**config.mk**
```make
export PLATFORM = asap7
export DESIGN_NAME = slt32_seq
export DESIGN_NICKNAME = d
export VERILOG_FILES = /design/src/rtl/slt32_seq.sv
export SDC_FILE = /design/constraint.sdc
export NUM_CORES = 1
export LEC_CHECK = 0
export BUFFER_PORTS_ARGS = -buffer_cell BUFx2_ASAP7_75t_R
export CAP_MARGIN = 20
export CORE_MARGIN = 1
export CORE_UTILIZATION = 50
export CORNER = TC
export CTS_CLUSTER_DIAMETER = 40
export DETAILED_ROUTE_END_ITERATION = 12
export HOLD_SLACK_MARGIN = 6.0
export PLACE_DENSITY = 0.88
export SLEW_MARGIN = 20
export SYNTH_ARGS = -nofsm -noshare
export SYNTH_HDL_FRONTEND = slang
export SYNTH_SLANG_ARGS = --single-unit
```
**constraint.sdc**
```tcl
# times in ps, capacitances in fF
create_clock -name clk -period 350 [get_ports clk]
set_input_delay 70 -clock clk [delete_from_list [all_inputs] [get_ports clk]]
set_output_delay 70 -clock clk [all_outputs]
set_load 0.5 [all_outputs]
```
**src/rtl/slt32_seq.sv**
```systemverilog
// Multi-cycle SLT/SLTU unit: scans the operands MSB-first, STEP bits per cycle,
// and stops at the first chunk in which A and B differ.
module slt32_seq #(
    parameter int STEP = 4
) (
    input  logic        clk,
    input  logic        rst_n,
    input  logic        start,
    input  logic        is_unsigned,
    input  logic [31:0] A,
    input  logic [31:0] B,
    output logic        busy,
    output logic        done,
    output logic [31:0] R
);
    localparam int NCHUNK = 32 / STEP;
    localparam int KW     = (NCHUNK > 1) ? $clog2(NCHUNK) : 1;

    generate
        if (!(STEP == 1 || STEP == 2 || STEP == 4 || STEP == 8 || STEP == 16 || STEP == 32)) begin : g_step_check
            $error("slt32_seq: STEP must be 1, 2, 4, 8, 16 or 32");
        end
    endgenerate

    typedef enum logic [1:0] {
        IDLE = 2'd0,
        SCAN = 2'd1,
        DONE = 2'd2
    } state_t;

    state_t        state_q, state_d;
    logic [KW-1:0] k_q, k_d;
    logic [31:0]   a_q, a_d, b_q, b_d, r_q, r_d;
    logic          uns_q, uns_d;

    logic [4:0]      shamt;
    logic [31:0]     a_sh, b_sh;
    logic [STEP-1:0] ca, cb, diff;
    logic            hit, lt, accept;

    // Align chunk k to the top of the word; only the sign bit of chunk 0 is treated as signed.
    always_comb begin
        shamt = 5'(STEP * int'(k_q));
        a_sh  = a_q << shamt;
        b_sh  = b_q << shamt;
        ca    = a_sh[31 -: STEP];
        cb    = b_sh[31 -: STEP];
        diff  = ca ^ cb;
        hit   = |diff;
        lt    = 1'b0;
        for (int j = 0; j < STEP; j++) begin
            if (diff[j]) begin
                lt = (j == STEP - 1 && k_q == '0 && !uns_q) ? ca[j] : ~ca[j];
            end
        end
    end

    always_comb begin
        state_d = state_q;
        k_d     = k_q;
        a_d     = a_q;
        b_d     = b_q;
        uns_d   = uns_q;
        r_d     = r_q;
        accept  = start && (state_q == IDLE || state_q == DONE);

        case (state_q)
            IDLE: ;
            SCAN: begin
                if (hit || k_q == KW'(NCHUNK - 1)) begin
                    r_d     = {31'b0, lt};
                    state_d = DONE;
                end else begin
                    k_d = k_q + KW'(1);
                end
            end
            DONE:    state_d = IDLE;
            default: state_d = IDLE;
        endcase

        // A request in DONE overrides the return to IDLE, giving back-to-back compares.
        if (accept) begin
            a_d     = A;
            b_d     = B;
            uns_d   = is_unsigned;
            k_d     = '0;
            state_d = SCAN;
        end
    end

    always_ff @(posedge clk or negedge rst_n) begin
        if (!rst_n) begin
            state_q <= IDLE;
            k_q     <= '0;
            a_q     <= '0;
            b_q     <= '0;
            uns_q   <= 1'b0;
            r_q     <= '0;
        end else begin
            state_q <= state_d;
            k_q     <= k_d;
            a_q     <= a_d;
            b_q     <= b_d;
            uns_q   <= uns_d;
            r_q     <= r_d;
        end
    end

    assign busy = (state_q == SCAN);
    assign done = (state_q == DONE);
    assign R    = r_q;

endmodule
```
==> results of run 1 <==
==> worst min path at each step <==
stage                       start  slack [ps]      end
final                       rst_n          15   a_q[3]
after global routing         B[6]          21   b_q[6]
after CTS                   B[10]          24  b_q[10]
after detailed placement  b_q[17]          70  b_q[17]
after global placement       R[0]          68     R[0]
after floorplan             rst_n          49     R[0]
==> stage by stage <==
stage / utilization / total power, W
final: 0.635 / 0.00117
after global routing: 0.635 / 0.00121
after CTS: 0.632 / 0.00115
after detailed placement: 0.608 / 0.000966
after global placement: 0.608 / 0.000958
after floorplan: - / 0.000869
==> cells by family (layout without fill, tap and decap cells) <==
| logic type | count (synthesis) | in the layout |
|---|---|---|
| buffers and inverters | 82 | 155 |
| xor gates and xnor gates | 1 | 1 |
| and+or+nand+nor | 134 | 134 |
| DFF | 71 | 71 |
| AOI/OAI and AO/OA | 123 | 123 |
| other | 2 | 102 |
==> final cells by class <==
cell class                      count  area [µm²]  share of cell area
Clock buffer                       13        1.55              0.0217
Clock inverter                      2       0.160             0.00225
Inverter                           24        1.11              0.0156
Multi-Input combinational cell    258        24.8               0.349
Sequential cell                    71        26.9               0.378
Tap cell                           78        2.27              0.0320
Tie cell                          102        4.46              0.0627
Timing Repair Buffer              116        9.87               0.139
==> sequential cells by signal, indices dropped and copies added (netlist names) <==
register / flops
a_q: 32
uns_q: 1
R: 1
state_q: 2
b_q: 32
k_q: 3
==> timing repair <==
action	CTS	global route
pin swaps	9	0
gates cloned	4	0
endpoints found under the setup margin	6	6
setup buffers	4	4
endpoints found under the hold margin	0	0
gates resized for setup	9	0
==> placed cells by master (no fill, tap or decap), types with 5 or more instances in the layout <==
cell	instances
BUFx4_ASAP7_75t_R	9
AOI21x1_ASAP7_75t_R	8
AO22x1_ASAP7_75t_R	5
DFFASRHQNx1_ASAP7_75t_R	71
BUFx2_ASAP7_75t_R	72
BUFx6f_ASAP7_75t_R	8
OR3x1_ASAP7_75t_R	8
AND3x1_ASAP7_75t_R	20
NOR2x1_ASAP7_75t_R	51
AND2x2_ASAP7_75t_R	20
TIEHIx1_ASAP7_75t_R	71
TIELOx1_ASAP7_75t_R	31
INVx1_ASAP7_75t_R	21
BUFx3_ASAP7_75t_R	33
OA211x2_ASAP7_75t_R	14
AO21x1_ASAP7_75t_R	79
OAI21x1_ASAP7_75t_R	5
NAND2x1_ASAP7_75t_R	19
==> per-layer routing <==
layer / up-vias / track usage
M4: 73 / 0.0361
M1: 1593 / -
M7: - / 0
M5: 0 / 0.0343
M3: 313 / 0.169
M6: 0 / 0
M2: 2230 / 0.204
==> worst reg2reg max path, stage delays in order, from the launching register on <==
cell,delay (ps)
DFFASRHQNx1_ASAP7_75t_R,85
BUFx3_ASAP7_75t_R,39
OA211x2_ASAP7_75t_R,43
NOR3x1_ASAP7_75t_R,22
BUFx3_ASAP7_75t_R,23
OAI22x1_ASAP7_75t_R,11
AO221x1_ASAP7_75t_R,36
OR4x1_ASAP7_75t_R,43
BUFx3_ASAP7_75t_R,29
OAI21x1_ASAP7_75t_R,13
OA211x2_ASAP7_75t_R,28
==> power groups by stage <==
| stage | Clock [W] | Combinational, W | Sequential (W) |
|---|---|---|---|
| 6_report | 0.000163 | 0.000598 | 0.000406 |
| 5_1_grt | 0.000173 | 0.000621 | 0.000411 |
| 4_1_cts | 0.000165 | 0.000583 | 0.000406 |
| 3_5_place_dp | 0 | 0.000555 | 0.000412 |
| 2_1_floorplan | 0 | 0.000470 | 0.000399 |
| 3_3_place_gp | 0 | 0.000547 | 0.000411 |
==> metrics.yaml, run 1 <==
power.switching_fraction: 0.357
routed_wl_per_cell_um: 1.79
most_frequent_cells_after_synthesis: "AO21x1_ASAP7_75t_R (79), DFFASRHQNx1_ASAP7_75t_R (71), NOR2x1_ASAP7_75t_R (51), BUFx2_ASAP7_75t_R (50)"
setup-violations-final: 6
drv_slew: 0
antenna_cells_inserted: 0
vdd.ir_drop.worst_mv: 6.41
crit_path_end: "k_q[0]"
post_drt_via_cell_ratio: 6.34
final_layout_size_suffix_gt1_frac: 0.307
worst_path_largest_cell_delay_ps: 85
finalHoldViolCount: 0
critical-path-top-cell-by-count: "BUFx3_ASAP7_75t_R"
die_y_um: 12.7
clock_latency_ps: 63
synthCells: 413
synth.cell_area_um2: 57.4
final_period_minus_worst_setup_slack_ps: 389
synth_ff_type: "DFFASRHQNx1_ASAP7_75t_R"
synth_xor_xnor_area_share: 0.00280
startpoint_of_the_lowest_slack_register_to_register_path: "k_q[1]"
dp_hpwl_um: 869
dr_wl_m3_um: 558
number_of_buffers_added_by_the_clock_tree_synthesis_step: 9
p_int_w: 0.000751
critical_path.endpoint_type: "register"
slew-limit-headroom: 0.187
grt.overflow.total: 0
maximum_number_of_pins_on_one_net_before_global_route_repair: 101
count_leader_synth: "AO21x1_ASAP7_75t_R"
maxClockFrequency_mhz: 2570
final-instance-count-excl-fill: 664
route.layer.m2.wl_um: 428
detailedRoute.firstPassIterationCount: 4
holdCritPathClass: "primary input to asynchronous set/reset pin"
ys_ff_latch: 71
synth.avg_cell_area_um2: 0.139
synth_compound_area_frac: 0.218
detailedRoute.firstIterationViolations: 146
place_area_um2: 68.1
design_area_um2: 71.1
synth_area_leader_cell: "DFFASRHQNx1_ASAP7_75t_R"
synth_cell_type_count: 31
cts.clk_slew.worst_paths_ps: 22
route.vias.total: 4209
io_buffer_count: 70
cts_hold_buf: 0
nFillCells: 606
worstReg2RegEnd: "k_q[0]"
layout_worst_path_cycle_share: 1.11
worst_slack_ps: -39.3
yosys_warnings: 1
gp_routability_congestion: 0.611
path_delay_family: "compound AO/OA/AOI/OAI gates"
timing_worst_slew_pin_value_ps: 260
placement_rows: 39
boundaryPins: 102
worstPathRequired_ps: 395
die-width_um: 12.7
layout.nets: 650
synth.area.top_cells: "DFFASRHQNx1_ASAP7_75t_R (47%), AO21x1_ASAP7_75t_R (12%), NOR2x1_ASAP7_75t_R (7.8%)"
cts_num_sinks: 71
worst_slack_at_placement_ps: -33.9
final_antenna_net_count: 0
routed_wl_mm: 1.19
clk_root_buffer_cell: "BUFx4_ASAP7_75t_R"
synthDominantCellAreaShare: 0.469
place_inst: 637
max-clock-path-buffers: 2
grt_pass1_vias: 4051
ys_seq_area_frac: 0.469
m4_wire_length_um: 138
startpoint: "k_q[1]"
worst_setup_path_start_kind: "register"
fin_worst_hold_slack_ps: 14.8
synth_async_sr_flop_share: 1.00
finalClockSkew_ps: 4.03
dr.max_layer_used: "M5"
worstPathBufferInverterCount: 3
tritoncts_clock_tree: "done"
placeableCoreArea_um2: 112
static-leakage-power_nw: 49.7
post_synth_fa_ha_maj_area_fraction: 0
setup-tns-final_ps: -173
p_switching_w: 0.000416
die_area_um2: 162
comb_power_share: 0.512
clock_share_of_power: 0.140
maxCapViolCount: 0
status: "finished with violations"
crit_chain: "BUFx3, OA211x2, NOR3x1, BUFx3, OAI22x1, AO221x1, OR4x1, BUFx3, OAI21x1, OA211x2"
critPathArrivalTime_ps: 434
worstRegToRegCells: 10
seq_power_share: 0.348
worst-path-stages: 10
gr-usage-all-layers: 0.0893
cell_pwr_density_nw_per_um2: 16400
r2r_setup_slack_ps: -39
dr_drc_count: 0
first_pass_grt_wire_length_mm: 1.89
violations_in_the_final_reports: "negative setup slack"
grt_setup_unrepaired: "true"
critPathSlowestCell: "DFFASRHQNx1_ASAP7_75t_R"
layout_area_growth_over_synthesis_pct: 24.0
main_combinational_cell_family_by_area_after_synthesis: "compound AO/OA/AOI/OAI gates"
initial_utilization: 0.512
crit_fanout: 7
synthSimpleGateAreaFrac: 0.210
htree_levels: 3
timing_worst_setup_path_type: "register to register"
(Power assumes the default switching activity.)
==> run 2, diff against run 1 <==
Settings changed: PLACE_DENSITY 0.88 to default, PLACE_DENSITY_LB_ADDON from default to 0.25.
==> metrics.yaml, run 2 (same netlist as run 1, synthesis figures left out) <==
place_inst: 637  # unchanged
cts.clk_slew.worst_paths_ps: 22  # about the same
critical_path.endpoint_type: "register"
finalHoldViolCount: 0  # unchanged
htree_levels: 3  # unchanged
post_drt_via_cell_ratio: 6.40  # +0.99%
static-leakage-power_nw: 50.2  # +1.0%
clk_root_buffer_cell: "BUFx4_ASAP7_75t_R"
critPathArrivalTime_ps: 430  # -4 ps
placement_rows: 39  # unchanged
gr-usage-all-layers: 0.0906  # +0.00128
io_buffer_count: 70  # unchanged
routed_wl_mm: 1.18  # -1.1%
die-width_um: 12.7  # unchanged
globalRoutem3Util: 0.162  # -0.00729
timing_worst_setup_path_type: "register to register"
dr_drc_count: 0  # unchanged
max-clock-path-buffers: 2  # unchanged
boundaryPins: 102  # unchanged
final_core_util: 0.637  # +0.00195
maxClockFrequency_mhz: 2610  # +1.6%
worstPathRequired_ps: 397  # +2 ps
setup-violations-final: 6  # unchanged
worst_path_largest_cell_delay_ps: 69  # -17 ps
maxCapViolCount: 0  # unchanged
worst_slack_at_placement_ps: -36.0  # -2.07 ps
detailedRoute.firstPassIterationCount: 4  # unchanged
grt.overflow.total: 0  # unchanged
global_route.peak_usage_layer: "M2"
critPathSlowestCell: "DFFASRHQNx1_ASAP7_75t_R"
maximum_number_of_pins_on_one_net_before_global_route_repair: 72  # -29%
grt_pass1_vias: 4117  # +1.6%
layout_area_growth_over_synthesis_pct: 24.4
final_period_minus_worst_setup_slack_ps: 383  # -6.28 ps
final_layout_size_suffix_gt1_frac: 0.307  # -0.000660
worst_slack_ps: -33.0  # +6.28 ps
dp_hpwl_um: 859  # -1.1%
gp_routability_congestion: 0.629  # +2.8%
fin_worst_hold_slack_ps: 22.0  # +7.17 ps
status: "finished with violations"
die_area_um2: 162  # unchanged
final_antenna_net_count: 0  # unchanged
crit_fanout: 7  # unchanged
drv_slew: 0  # unchanged
antenna_cells_inserted: 0  # unchanged
detailedRoute.firstIterationViolations: 87  # -40%
routed_wl_per_cell_um: 1.78  # -0.79%
cell_pwr_density_nw_per_um2: 16500  # +0.88%
vdd.ir_drop.worst_mv: 7.12  # +11%
number_of_buffers_added_by_the_clock_tree_synthesis_step: 9  # unchanged
slew-limit-headroom: 0.515  # +0.328
grt_setup_unrepaired: "true"
report.power.total_w: 0.00118  # +1.2%
die_y_um: 12.7  # unchanged
mostFrequentLayoutCell: "AO21x1_ASAP7_75t_R"
grt_use_m2: 0.220  # +0.0167
cts_hold_buf: 0  # unchanged
finalClockSkew_ps: 4.10  # +0.0697 ps
m4_usage: 0.0378  # +0.00171
clock_latency_ps: 63  # about the same
worst_setup_path_start_kind: "register"
violations_in_the_final_reports: "negative setup slack"
timing_worst_slew_pin_value_ps: 155  # -105 ps
first_pass_grt_wire_length_mm: 1.92  # +1.3%
initial_utilization: 0.512  # unchanged
final-instance-count-excl-fill: 662  # -0.30%
route.vias.total: 4238  # +0.69%
layout_worst_path_cycle_share: 1.09  # -0.0179
crit_chain: "BUFx3, BUFx6f, AND2x4, AO21x1, AO22x1, OR4x1, XOR2x2, OR4x1, BUFx6f, OAI21x1, OA211x2"
layout.nets: 649  # -0.15%
placeableCoreArea_um2: 112  # unchanged
tritoncts_clock_tree: "done"
cts_num_sinks: 71  # unchanged
most-common-layout-cells: "AO21x1_ASAP7_75t_R (79), BUFx2_ASAP7_75t_R (72), DFFASRHQNx1_ASAP7_75t_R (71), TIEHIx1_ASAP7_75t_R (71), NOR2x1_ASAP7_75t_R (51)"
holdCritPathClass: "primary input to asynchronous set/reset pin"
top_regs: "a_q: 32 flops, b_q: 32 flops, k_q: 3 flops"
[run 2: critical path, delay by kind of cell (launching register included)]
| family | cells | cell delay (ps) |
|---|---|---|
| compound gates | 4 | 87 |
| xor+xnor | 1 | 31 |
| buf+inv | 3 | 74 |
| flops | 1 | 69 |
| simple gates | 3 | 106 |
[run 2: report_power, final]
part,total [W],internal [W],leakage (nW),switching (W)
registers,0.000405,0.000341,12.1,0.0000639
clock network,0.000163,0.0000868,2.10,0.0000766
logic,0.000613,0.000338,36.0,0.000275
[run 2: cell type report]
| type | instances | area (µm²) |
|---|---|---|
| tap | 78 | 2.27 |
| multi-input combinational | 258 | 24.8 |
| tie | 102 | 4.46 |
| sequential | 71 | 26.9 |
| fill | 618 | 40.7 |
| timing repair inverter | 1 | 0.0875 |
| inverter | 24 | 1.15 |
| clock buffer | 14 | 1.69 |
| timing repair buffer | 114 | 9.96 |
[run 2: timing repair]
| action | in CTS | in global routing |
|---|---|---|
| gates cloned | 3 | 0 |
| setup buffers | 8 | 0 |
| pin swaps | 9 | 1 |
| endpoints found under the setup margin | 6 | 6 |
| gates resized for setup | 13 | 0 |
| endpoints found under the hold margin | 0 | 0 |
[run 2: final timing paths]
kind / from / endpoint / slack (ps) / cells after the start
setup reg to reg: k_q[0] / k_q[0] / -33 / 11
setup / recovery: k_q[0] / k_q[0] / -33 / 11
hold / removal: rst_n / a_q[25] / 22 / 2
hold reg to reg: R[0] / R[0] / 69 / 3
min in group clk: A[13] / a_q[13] / 25 / 2
max in group asynchronous: rst_n / b_q[24] / 274 / 2
[run 2: metrics by stage]
| stage | setup TNS (ps) | instance area (µm²) |
|---|---|---|
| final | -149 | 71.4 |
| after global routing | -192 | 71.4 |
| after CTS | -125 | 71.4 |
| after detailed placement | -158 | 68.1 |
| after global placement | -117 | 68.1 |
| after floorplan | -53.0 | 61.8 |
[run 2: layer usage]
| layer | vias up | part of all wire | routed length [µm] |
|---|---|---|---|
| M3 | 341 | 0.46 | 540 |
| M2 | 2238 | 0.37 | 435 |
| M4 | 69 | 0.13 | 151 |
| M6 | 0 | 0 | 0 |
| M7 | - | 0 | 0 |
| M5 | 0 | 0.042 | 49 |
| M1 | 1590 | - | - |
